## config.mk

```make
export PLATFORM = ihp-sg13g2
export DESIGN_NAME = circuit
export DESIGN_NICKNAME = d
export VERILOG_FILES = /design/src/rtl/circuit.sv
export SDC_FILE = /design/constraint.sdc
export NUM_CORES = 1
export LEC_CHECK = 0
export ABC_AREA = 1
export BUFFER_PORTS_ARGS = -buffer_cell sg13g2_buf_2
export CAP_MARGIN = 10
export CORE_AREA = 22 22 85 88
export CTS_CLUSTER_DIAMETER = 150
export DETAILED_ROUTE_END_ITERATION = 6
export DIE_AREA = 0 0 107 110
export PLACE_DENSITY_LB_ADDON = 0.1
export SETUP_SLACK_MARGIN = 0.1
export SLEW_MARGIN = 20
export SYNTH_ARGS = -nofsm -noshare
export SYNTH_HDL_FRONTEND = slang
export SYNTH_SLANG_ARGS = --single-unit
```

## constraint.sdc

```tcl
create_clock -name clk -period 0.8 [get_ports clk]
set_input_delay 0.04 -clock clk [delete_from_list [all_inputs] [get_ports clk]]
set_output_delay 0.04 -clock clk [all_outputs]
set_load 0.1 [all_outputs]
```

## src/rtl/circuit.sv

```systemverilog
// Four-slot parking-lot controller: occupancy register, door/full lamps and an
// optional multiplexed 5-digit seven-segment status display (macro SEVEN_SEG_EN).
module circuit (
    input  logic       clk,
    input  logic       rst,
    input  logic       entry_sensor,
    input  logic       exit_sensor,
    input  logic [1:0] switch,
    output logic [3:0] parking_slots,
    output logic       door_open_light,
    output logic       full_light,
    output logic [2:0] capacity,
    output logic [2:0] best_place,
    output logic [7:0] sev_data,
    output logic [4:0] sev_sel
);

    function automatic logic [2:0] occ_count(input logic [3:0] s);
        logic [2:0] c;
        c = 3'd0;
        for (int i = 0; i < 4; i++) c = c + {2'b00, s[i]};
        return c;
    endfunction

    // 1-based position of the lowest free slot, 0 when every slot is taken
    function automatic logic [2:0] lowest_free(input logic [3:0] s);
        logic [2:0] p;
        if (!s[0])      p = 3'd1;
        else if (!s[1]) p = 3'd2;
        else if (!s[2]) p = 3'd3;
        else if (!s[3]) p = 3'd4;
        else            p = 3'd0;
        return p;
    endfunction

    logic [3:0] slots_q, slots_d;
    logic       door_q, door_d;
    logic       entry_ok, exit_ok;

    always_comb begin
        entry_ok = entry_sensor && (slots_q != 4'hF);
        exit_ok  = exit_sensor && slots_q[switch];
        slots_d  = slots_q;
        if (exit_ok)
            slots_d[switch] = 1'b0;
        // Entry targets a slot free before the edge, so it never collides with the exit bit
        if (entry_ok)
            slots_d[lowest_free(slots_q) - 3'd1] = 1'b1;
        door_d = entry_ok || exit_ok;
    end

    always_ff @(posedge clk) begin
        if (rst) begin
            slots_q <= 4'h0;
            door_q  <= 1'b0;
        end else begin
            slots_q <= slots_d;
            door_q  <= door_d;
        end
    end

    assign parking_slots   = slots_q;
    assign door_open_light = door_q;
    assign capacity        = 3'd4 - occ_count(slots_q);
    assign full_light      = (slots_q == 4'hF);
    assign best_place      = lowest_free(slots_q);

`ifdef SEVEN_SEG_EN
    function automatic logic [7:0] seg_hex(input logic [3:0] v);
        logic [7:0] g;
        case (v)
            4'h0: g = 8'h3F;  4'h1: g = 8'h06;  4'h2: g = 8'h5B;  4'h3: g = 8'h4F;
            4'h4: g = 8'h66;  4'h5: g = 8'h6D;  4'h6: g = 8'h7D;  4'h7: g = 8'h07;
            4'h8: g = 8'h7F;  4'h9: g = 8'h6F;  4'hA: g = 8'h77;  4'hB: g = 8'h7C;
            4'hC: g = 8'h39;  4'hD: g = 8'h5E;  4'hE: g = 8'h79;  default: g = 8'h71;
        endcase
        return g;
    endfunction

    logic [2:0] scan_q, scan_d;
    logic [7:0] sev_data_q, sev_data_d;

    // Segment data is built from the post-edge state so it always matches the lit digit
    always_comb begin
        scan_d = (scan_q == 3'd4) ? 3'd0 : scan_q + 3'd1;
        case (scan_d)
            3'd0:    sev_data_d = seg_hex({1'b0, 3'd4 - occ_count(slots_d)});
            3'd1:    sev_data_d = seg_hex({1'b0, lowest_free(slots_d)});
            3'd2:    sev_data_d = (slots_d == 4'hF) ? 8'h71 : 8'h00;
            3'd3:    sev_data_d = door_d ? 8'h5C : 8'h00;
            3'd4:    sev_data_d = seg_hex({1'b0, occ_count(slots_d)});
            default: sev_data_d = 8'h00;
        endcase
    end

    always_ff @(posedge clk) begin
        if (rst) begin
            scan_q     <= 3'd0;
            sev_data_q <= seg_hex(4'd4);
        end else begin
            scan_q     <= scan_d;
            sev_data_q <= sev_data_d;
        end
    end

    assign sev_sel  = 5'b00001 << scan_q;
    assign sev_data = sev_data_q;
`else
    assign sev_sel  = 5'b00000;
    assign sev_data = 8'h00;
`endif

endmodule

```

==> results by group, run 1 <==
Status
  – Status: finished, violations left
  – Violated checks: setup timing

Drt
  – WL final: 2226 um
  – Via Count: 468
  – Post-route ant nets: 0
  – Wire length per cell: just over 20 um
  – Metal3 WL: between 1000 and 1500 um
  – DR iter-0 viols: 19
  – Drt first pass iters: 2
  – Via density: 4.294
  – Metal4 routed WL: 0 um
  – Drc violations: 0
  – Metal2 WL: 1098 um

Yosys
  – Post-synth top flop: dfrbpq_1
  – Mapped Avg Cell Area: 11.25 um^2
  – Synth warn: 1
  – Sequential fraction of the synthesis area: 0.3154
  – Post-synthesis cell type count: 22
  – Cells after Synth: 69
  – Synth Cell Area: about 780 um^2
  – Synthesized flop and latch total: 5

Die
  – Row count: 17
  – Die height: 110 um
  – Chip width: about 110 um
  – Core ar.: approximately 4000 um^2
  – Die area: 11770 um^2
  – TAP cells: 0
  – Starting Density: 0.1922
  – # IOs: 31

Timing
  – Worst slew pin tran: 0.2190 ns
  – Hold Vio Cnt, Final: 0
  – Fin crit period: 0.9854 ns
  – RSZ-0062 raised after global routing: true
  – Max-fanout violation count: 0
  – Post-route setup slack: -0.1854 ns
  – Peak Freq: about 1000 MHz
  – Slew Limit Headroom: 0.9127
  – Final Cycle Share: 1.232
  – Max-slew violations: 0
  – Clock skew: 0.003126 ns
  – Setup Viol. Count Final: 10
  – Hold_ws: 0.04696 ns

Cells and area
  – Multi-input logic area: between 300 and 400 um^2
  – Antenna diode count: 0
  – Fraction of layout cells with a size suffix above 1: 0.4404
  – Fill cell count: between 200 and 300
  – Register area: 252.2 um^2
  – Synthesis-to-finish area growth: 83.18%
  – Final nets: 116
  – Final instance area: 1422 um^2

GRT
  – Largest net degree at the start of global routing: 6
  – First-pass GRT wire length: roughly 3400 um
  – Number of global-route vias before repair: 546
  – Gr ovfl total: 0
  – GRT Overall Usage: 0.02821
  – Antenna violations before repair: 0

Setup path
  – Crit path arrival time: approximately 0.95 ns
  – R2R Path Start: parking_slots[1]
  – Critical path type: flop to primary output
  – Worst R2R End: parking_slots[3]
  – R2R setup slack: -0.10 ns
  – Worst setup EP type: primary output
  – Crit Path Max Fanout: 3
  – Crit start category: flop
  – R2R cell count: 7
  – Required time of the worst setup path: approximately 0.76 ns

Power and ir drop
  – Sequential share of power: 0.354
  – Sw frac: 0.4167
  – Clk pwr share: 0.140
  – Net switching power figure: 0.4235 mW
  – P per Cell Area: 714.6 nW/um^2
  – Lkg Pwr: 172.1 nW
  – Logic pwr share: 0.505
  – Int Power: a little under 0.6 mW
  – Peak VDD IR: 0.008288 V

Clock network
  – Clock tree buffer depth: 2
  – Hold_buf cts: 0
  – Clk sinks: 5
  – CTS H-tree lvls: 1
  – Skew-Pair Late Insertion Delay: roughly 0.15 ns
  – TritonCTS clock tree: built
  – Cts bufs inserted: 3
  – Reg clk slew, reported paths: 0.04 ns
  – Clk root buf: buf_2

Min path
  – Hold Crit Class: primary input to flop
  – Worst Hold Endpoint: parking_slots[2]
  – Hold path depth: 2
  – HP Start: rst

Placed design
  – Detail Placement HPWL: 1966 um
  – Port Buffers: 17
  – Placer Congestion: 0.5012
  – DP Area: 1223 um^2
  – Dpl ws: -0.04885 ns

Run
  – Max-cap violations: 0
## synth_stat cells (all sizes together), types with 2 or more instances
library cell	count	area (um^2)
buf	13	94.35
inv	10	67.13
a21oi	4	36.29
nor3	3	27.22
nand2	12	97.98
nor2	7	54.43
dfrbpq	5	244.9
nand3	2	18.14
o21ai	3	27.22
xnor2	2	29.03
## layout by cell type (no fill, tap or decap), types with 2 or more instances in the layout
cell,Yosys,layout
tiehi,1,5
nor2_1,6,5
dfrbpq_2,0,4
nand2_1,9,6
nor3_2,0,2
a21oi_1,4,3
o21ai_1,3,3
xnor2_1,2,2
nand2_2,3,6
buf_8,0,7
nor2_2,1,2
inv_4,2,4
nand3_1,2,2
inv_1,7,6
buf_2,0,15
buf_1,13,9
tielo,1,13
buf_16,0,4
## state kept, by name (all words and copies together) (netlist names)
| signal | cells |
|---|---|
| parking_slots | 4 |
| door_open_light | 1 |
## what timing repair did
action	4_1_cts	5_1_grt
endpoints found under the hold margin	0	0
setup buffers	5	0
setup endpoints to repair	14	13
pin swaps	8	3
resized for setup	16	7
## layer usage
metal,track usage,share of wire
Metal2,0.06658,0.49
Metal4,0,0
Metal5,0,0
Metal3,0.04809,0.51
## layout make-up
cell class / count / share of cell area
Tie cell: 18 / 0.09184
Inverter: 10 / 0.05485
Multi-Input combinational cell: 39 / 0.2768
Timing Repair Buffer: 33 / 0.3763
Clock inverter: 1 / 0.003827
Clock buffer: 3 / 0.01913
Sequential cell: 5 / 0.1773
## critical path: stages (launching register included)
cell,delay [ns]
dfrbpq_2,0.20
inv_4,0.03
nand2_2,0.06
nand3_1,0.06
nand2_2,0.07
nor2_2,0.06
xnor2_1,0.16
buf_16,0.14
## metrics by stage
stage	power (mW)	utilization	cells	setup TNS, ns
5_1_grt	1.059	0.3520	109	-2.076
6_report	1.017	0.3520	109	-1.161
4_1_cts	1.020	0.3440	109	-1.200
3_5_place_dp	0.8546	0.3026	100	-0.07406
3_3_place_gp	0.8557	0.3026	100	-0.05427
2_1_floorplan	0.7038	-	85	-2.783
## kinds of logic after synthesis
kind of cell    Yosys count  synth area share
flops                     5            0.3154
xor+xnor                  2           0.03738
buf+inv                  23            0.2079
simple gates             28            0.3037
compound gates            9            0.1168
other cells               2           0.01869
## worst max-delay path by stage
stage / start / endpoint / slack (ns) / cells after the start
2_1_floorplan: parking_slots[2] / capacity[1] / -0.56 / 6
3_3_place_gp: parking_slots[1] / capacity[1] / -0.04 / 6
3_5_place_dp: parking_slots[1] / capacity[1] / -0.05 / 8
4_1_cts: parking_slots[1] / capacity[1] / -0.20 / 8
5_1_grt: parking_slots[2] / capacity[1] / -0.28 / 7
6_report: parking_slots[1] / capacity[1] / -0.19 / 7
## power by group through the flow
stage	combinational [mW]	clock, mW	sequential, mW
2_1_floorplan	0.302	0	0.402
3_3_place_gp	0.491	0	0.364
3_5_place_dp	0.490	0	0.364
4_1_cts	0.513	0.147	0.360
5_1_grt	0.534	0.164	0.360
6_report	0.514	0.143	0.360
No activity file was read; power rests on OpenSTA's default activity.
==> run 2: changes to the inputs <==
CTS_BUF_LIST = sg13g2_buf_4 sg13g2_buf_8   (was default)
==> run 2 against run 1 <==
  * The flow still finishes with violations (setup timing)
  * Worst hold slack lost 0.012 ns
  * Sequential power hardly changed
  * Wire length is 1.3% higher
  * Die area stayed put
  * Design area up 1.7%
  * Via count fell by 0.21%
  * Worst setup slack lost 0.0087 ns
  * Critical path type unchanged
  * Largest power group unchanged
==> results by group, run 2 (synthesis gave the netlist of run 1 again) <==
Drt
  – Metal4 routed WL: 0 um (unchanged)
  – Drc violations: 0 (unchanged)
  – Metal2 WL: 1127 um (+2.6%)
  – DR iter-0 viols: 35 (+16)
  – WL final: 2254 um (+1.3%)
  – Via density: 4.245 (-1.1%)
  – Wire length per cell: 20.49 um (+0.34%)
  – Drt first pass iters: 3 (+1)
  – Via Count: 467 (-0.21%)
  – Top layer in use: Metal3
  – Post-route ant nets: 0 (unchanged)
  – Metal3 WL: 1126 um (-0.18%)

Clock network
  – Skew-Pair Late Insertion Delay: 0.16 ns (about the same)
  – CTS H-tree lvls: 1 (unchanged)
  – Clk root buf: buf_4
  – Hold_buf cts: 0 (unchanged)
  – TritonCTS clock tree: built
  – Reg clk slew, reported paths: 0.03 ns (about the same)
  – Clk sinks: 5 (unchanged)
  – Clock tree buffer depth: 2 (unchanged)
  – Cts bufs inserted: 3 (unchanged)

Power and ir drop
  – Logic pwr share: 0.475 (-0.030)
  – Lkg Pwr: 171.1 nW (-0.57%)
  – Net switching power figure: 0.4266 mW (+0.71%)
  – P per Cell Area: 749.1 nW/um^2 (+4.8%)
  – Clk pwr share: 0.192 (+0.052)
  – Peak VDD IR: 0.008284 V (about the same)
  – Sequential share of power: 0.333 (-0.021)
  – Int Power: 0.6565 mW (+11%)
  – Sw frac: 0.3938 (-0.02286)

GRT
  – First-pass GRT wire length: 3448 um (+0.20%)
  – Number of global-route vias before repair: 547 (+0.18%)
  – Gr ovfl total: 0 (unchanged)
  – Largest net degree at the start of global routing: 6 (unchanged)
  – GRT Overall Usage: 0.02830 (+0.00008986)
  – Antenna violations before repair: 0 (unchanged)

Timing
  – Max-fanout violation count: 0 (unchanged)
  – Hold_ws: 0.03532 ns (-0.01163 ns)
  – Slew Limit Headroom: 0.9127 (about the same)
  – Final Cycle Share: 1.243 (+0.01091)
  – Clock skew: 0.0009598 ns (-0.002167 ns)
  – Setup Viol. Count Final: 11 (+1)
  – RSZ-0062 raised after global routing: true
  – Hold Vio Cnt, Final: 0 (unchanged)
  – Fin crit period: 0.9942 ns (+0.008732 ns)
  – Peak Freq: 1006 MHz (-0.88%)
  – Worst slew pin tran: 0.2189 ns (-0.00006676 ns)
  – Final setup TNS: -1.247 ns (-0.08607 ns)
  – Post-route setup slack: -0.1942 ns (-0.008732 ns)
  – Max-slew violations: 0 (unchanged)

Setup path
  – Worst stage delay on the critical path: 0.20 ns (about the same)
  – Critical path's most frequent cell: nand2_2
  – Worst path cell trace: inv_4 -> nand2_2 -> nand3_1 -> nand2_2 -> nor2_2 -> xnor2_1 -> buf_16
  – Required time of the worst setup path: 0.76 ns (about the same)
  – Crit start category: flop
  – Worst setup EP type: primary output
  – Crit Path Max Fanout: 3 (unchanged)
  – Critical path type: flop to primary output
  – Crit path arrival time: 0.95 ns (about the same)
  – Slowest cell on crit path: dfrbpq_2

Die
  – # IOs: 31 (unchanged)
  – Die area: 11770 um^2 (unchanged)
  – Die height: 110 um (unchanged)
  – Row count: 17 (unchanged)
  – Chip width: 107 um (unchanged)
  – Core ar.: 4041 um^2 (unchanged)
  – Starting Density: 0.1922 (unchanged)
  – TAP cells: 0 (unchanged)

Cells and area
  – Synthesis-to-finish area growth: 86.22%
  – Final Non-Filler Cells: 110 (+0.92%)
  – Antenna diode count: 0 (unchanged)
  – Final instance area: 1446 um^2 (+1.7%)
  – Commonest non-fill, non-tap cell in the layout: tielo
  – Largest register FFs: 4 (unchanged)
  – Most frequent cells in the layout: tielo, buf_2, buf_1
  – Fraction of layout cells with a size suffix above 1: 0.4364 (-0.004003)
  – Final nets: 117 (+0.86%)

Run
  – Max-cap violations: 0 (unchanged)

Placed design
  – Placer Congestion: 0.5012 (unchanged)
  – Detail Placement HPWL: 1966 um (unchanged)
  – DP Area: 1223 um^2 (unchanged)
  – DP Cell Count: 100 (unchanged)
  – Dpl ws: -0.04885 ns (unchanged)
  – Port Buffers: 17 (unchanged)

Min path
  – Hold Crit Class: primary input to flop

Status
  – Status: finished, violations left
  – Violated checks: setup timing
[run 2: changes by cell type in the layout (fill, tap and decap cells not counted), sizes merged]
| cell | delta |
|---|---|
| buf | +1 |
[run 2: worst paths after layout]
path	to	depth (start not counted)	start	slack [ns]
hold / removal	parking_slots[3]	2	rst	0.04
hold reg to reg	parking_slots[0]	2	parking_slots[0]	0.37
setup / recovery	capacity[1]	7	parking_slots[1]	-0.19
setup reg to reg	parking_slots[3]	8	parking_slots[1]	-0.16
[run 2: area by class of cell]
cell class / instances / area [um^2]
clock buffers: 3 / 43.55
tie cells: 18 / 130.6
inverters: 10 / 78.02
multi-input cells: 39 / 393.7
fillers: 286 / 2595
clock inverters: 1 / 5.443
flip-flops and latches: 5 / 252.2
repair buffers: 34 / 542.5
[run 2: power groups by stage]
| stage | Clock, mW | Sequential [mW] | Combinational [mW] |
|---|---|---|---|
| finish | 0.208 | 0.361 | 0.514 |
| global route | 0.230 | 0.362 | 0.534 |
| CTS | 0.214 | 0.361 | 0.513 |
| detailed placement | 0 | 0.364 | 0.490 |
| global placement | 0 | 0.364 | 0.491 |
| floorplan | 0 | 0.402 | 0.302 |
[run 2: timing repair]
item / in CTS / in global routing
resized for setup: 17 / 6
setup buffers: 6 / 0
pin swaps: 8 / 2
setup endpoints to repair: 14 / 12
[run 2: metrics by stage]
step / total power, mW / util
finish: 1.083 / 0.3579
global route: 1.126 / 0.3579
CTS: 1.089 / 0.3502
detailed placement: 0.8546 / 0.3026
global placement: 0.8557 / 0.3026
floorplan: 0.7038 / -
[run 2: worst max-delay path, delay by kind of cell (launching register included)]
kind          cells  cell delay [ns]
simple gates      4             0.25
flops             1             0.20
buf+inv           2             0.17
xor+xnor          1             0.16
[run 2: layer usage]
metal	global-route usage	up-vias
Metal5	0	-
Metal4	0	0
Metal3	0.04809	0
Metal1	-	268
Metal2	0.06699	199
==> run 3: changes to the inputs <==
==> constraint.sdc (replaced) <==
create_clock -name clk -period 0.8 [get_ports clk]
set_input_delay 0.08 -clock clk [delete_from_list [all_inputs] [get_ports clk]]
set_output_delay 0.08 -clock clk [all_outputs]
set_load 0.1 [all_outputs]
==> run 3 against run 2 <==
  * The run still ends with setup timing unresolved
  * Worst setup slack lost 0.061 ns
  * Non-clock buffer count is the same
  * Cell count is the same
  * Sequential share of layout area shrank 1.2 points
  * Die area is the same
  * Sequential power is essentially flat
  * Utilization grew 2.7 points
  * Clock-buffer cell count is the same
  * Via count grew 3.6%
  * Power grew 3.1%
  * Critical path type unchanged
  * Critical endpoint unchanged
  * Largest cell class unchanged
  * Largest power group unchanged
==> results by group, run 3 (synthesis gave the netlist of run 1 again) <==
Status
  – Status: finished, violations left
  – Violated checks: setup timing

Setup path
  – Required time of the worst setup path: 0.72 ns (-0.04 ns)
  – Critical path type: flop to primary output
  – R2R setup slack: -0.16 ns (about the same)
  – Worst setup EP type: primary output
  – Worst Setup SP: parking_slots[1]
  – R2R cell count: 9 (+1)
  – Crit start category: flop
  – Crit Path Max Fanout: 3 (unchanged)
  – Crit path arrival time: 0.97 ns (+0.02 ns)
  – Worst R2R End: parking_slots[2]
  – R2R Path Start: parking_slots[1]
  – Worst setup endpoint: capacity[1]

Cells and area
  – Antenna diode count: 0 (unchanged)
  – Most frequent cells in the layout: tielo, buf_2, buf_8
  – Finished Core Util: 0.3848 (+0.02694)
  – Synthesis-to-finish area growth: 100.2%
  – Final instance area: 1555 um^2 (+7.5%)
  – Fill cell count: 277 (-3.1%)
  – Final nets: 117 (unchanged)
  – Commonest non-fill, non-tap cell in the layout: tielo
  – Fraction of layout cells with a size suffix above 1: 0.5091 (+0.07273)
  – Largest register FFs: 4 (unchanged)

GRT
  – Gr ovfl total: 0 (unchanged)
  – Largest net degree at the start of global routing: 6 (unchanged)
  – Number of global-route vias before repair: 518 (-5.3%)
  – GRT Overall Usage: 0.02920 (+0.0008986)
  – First-pass GRT wire length: 3441 um (-0.20%)
  – Antenna violations before repair: 0 (unchanged)

Timing
  – RSZ-0062 raised after global routing: true
  – Final Cycle Share: 1.319 (+0.07589)
  – Max-slew violations: 0 (unchanged)
  – Peak Freq: 948.0 MHz (-5.8%)
  – Max-fanout violation count: 0 (unchanged)
  – Clock skew: 0.002521 ns (+0.001561 ns)
  – Fin crit period: 1.055 ns (+0.06071 ns)
  – Setup Viol. Count Final: 11 (unchanged)
  – Post-route setup slack: -0.2549 ns (-0.06071 ns)
  – Hold Vio Cnt, Final: 0 (unchanged)
  – Slew Limit Headroom: 0.9150 (+0.002340)
  – Hold_ws: 0.07375 ns (+0.03842 ns)
  – Worst slew pin tran: 0.2130 ns (-0.005866 ns)

Clock network
  – Clk sinks: 5 (unchanged)
  – Clock tree buffer depth: 2 (unchanged)
  – Skew-Pair Late Insertion Delay: 0.16 ns (about the same)
  – CTS H-tree lvls: 1 (unchanged)
  – Cts bufs inserted: 3 (unchanged)
  – Reg clk slew, reported paths: 0.03 ns (about the same)
  – Hold_buf cts: 0 (unchanged)
  – Clk root buf: buf_4
  – TritonCTS clock tree: built

Drt
  – Post-route ant nets: 0 (unchanged)
  – Via Count: 484 (+3.6%)
  – Via density: 4.400 (+3.6%)
  – Drc violations: 0 (unchanged)
  – Drt first pass iters: 3 (unchanged)
  – Wire length per cell: 22.61 um (+10%)
  – WL final: 2487 um (+10%)
  – DR iter-0 viols: 8 (-77%)

Die
  – Chip width: 107 um (unchanged)
  – # IOs: 31 (unchanged)
  – Core ar.: 4041 um^2 (unchanged)
  – TAP cells: 0 (unchanged)
  – Die height: 110 um (unchanged)
  – Starting Density: 0.1922 (unchanged)
  – Row count: 17 (unchanged)
  – Die area: 11770 um^2 (unchanged)

Min path
  – Hold path depth: 2 (unchanged)
  – Hold Crit Class: primary input to flop

Placed design
  – Dpl ws: -0.1025 ns (-0.05370 ns)
  – DP Area: 1250 um^2 (+2.2%)
  – Detail Placement HPWL: 1971 um (+0.26%)
  – Port Buffers: 17 (unchanged)
  – Placer Congestion: 0.5017 (about the same)

Power and ir drop
  – P per Cell Area: 718.2 nW/um^2 (-4.1%)
  – Lkg Pwr: 168.3 nW (-1.6%)
  – Peak VDD IR: 0.003300 V (-60%)

Run
  – Max-cap violations: 0 (unchanged)
## run 3: cell count changes in the layout (fill, tap and decap cells not counted), moves of 2 or more
| cell | before | now |
|---|---|---|
| buf_8 | 7 | 10 |
| buf_1 | 10 | 8 |
| nand2_1 | 6 | 4 |
| nand2_2 | 6 | 8 |
## run 3: critical path: stages, from the launching register on
cell      delay [ns]
dfrbpq_2        0.21
inv_4           0.03
nand2_2         0.04
nand3_1         0.11
and2_2          0.13
xnor2_1         0.16
buf_16          0.14
## run 3: how the worst min path moves through the flow
stage | slack [ns] | endpoint | startpoint
floorplan | 0.13 | parking_slots[2] | rst
global placement | 0.23 | parking_slots[3] | rst
detailed placement | 0.23 | parking_slots[3] | rst
CTS | 0.07 | door_open_light | rst
global route | 0.08 | door_open_light | rst
finish | 0.07 | door_open_light | rst
## run 3: what timing repair did
action | 4_1_cts | 5_1_grt
setup buffers | 2 | 4
gates resized for setup | 15 | 21
pin swaps | 8 | 5
setup endpoints to repair | 14 | 13
## run 3: layout make-up
class	count	area, um^2	share of cell area
Tie cell	18	130.6	0.08401
Multi-Input combinational cell	39	415.5	0.2672
Timing Repair Buffer	34	620.5	0.3991
Clock buffer	3	43.55	0.02800
Inverter	10	87.09	0.05601
Clock inverter	1	5.443	0.003501
Sequential cell	5	252.2	0.1622
## run 3: power by group
group	total, mW	switching, mW	internal (mW)
clock network	0.210	0.0698	0.140
logic	0.544	0.358	0.186
registers	0.363	0.00921	0.353
total	1.12	0.437	0.679
## run 3: stage by stage
| step | setup TNS [ns] | cells | power (mW) |
|---|---|---|---|
| after floorplan | -3.063 | 85 | 0.7038 |
| after global placement | -0.3090 | 100 | 0.8623 |
| after detailed placement | -0.2764 | 100 | 0.8621 |
| after CTS | -1.068 | 106 | 1.104 |
| after global routing | -2.414 | 110 | 1.166 |
| final | -1.821 | 110 | 1.117 |
## run 3: metal layers
metal / vias to the layer above / track usage / wire [um]
Metal5: - / 0 / 0
Metal1: 269 / - / -
Metal4: 0 / 0 / 5
Metal3: 4 / 0.05000 / 1149
Metal2: 211 / 0.06863 / 1333
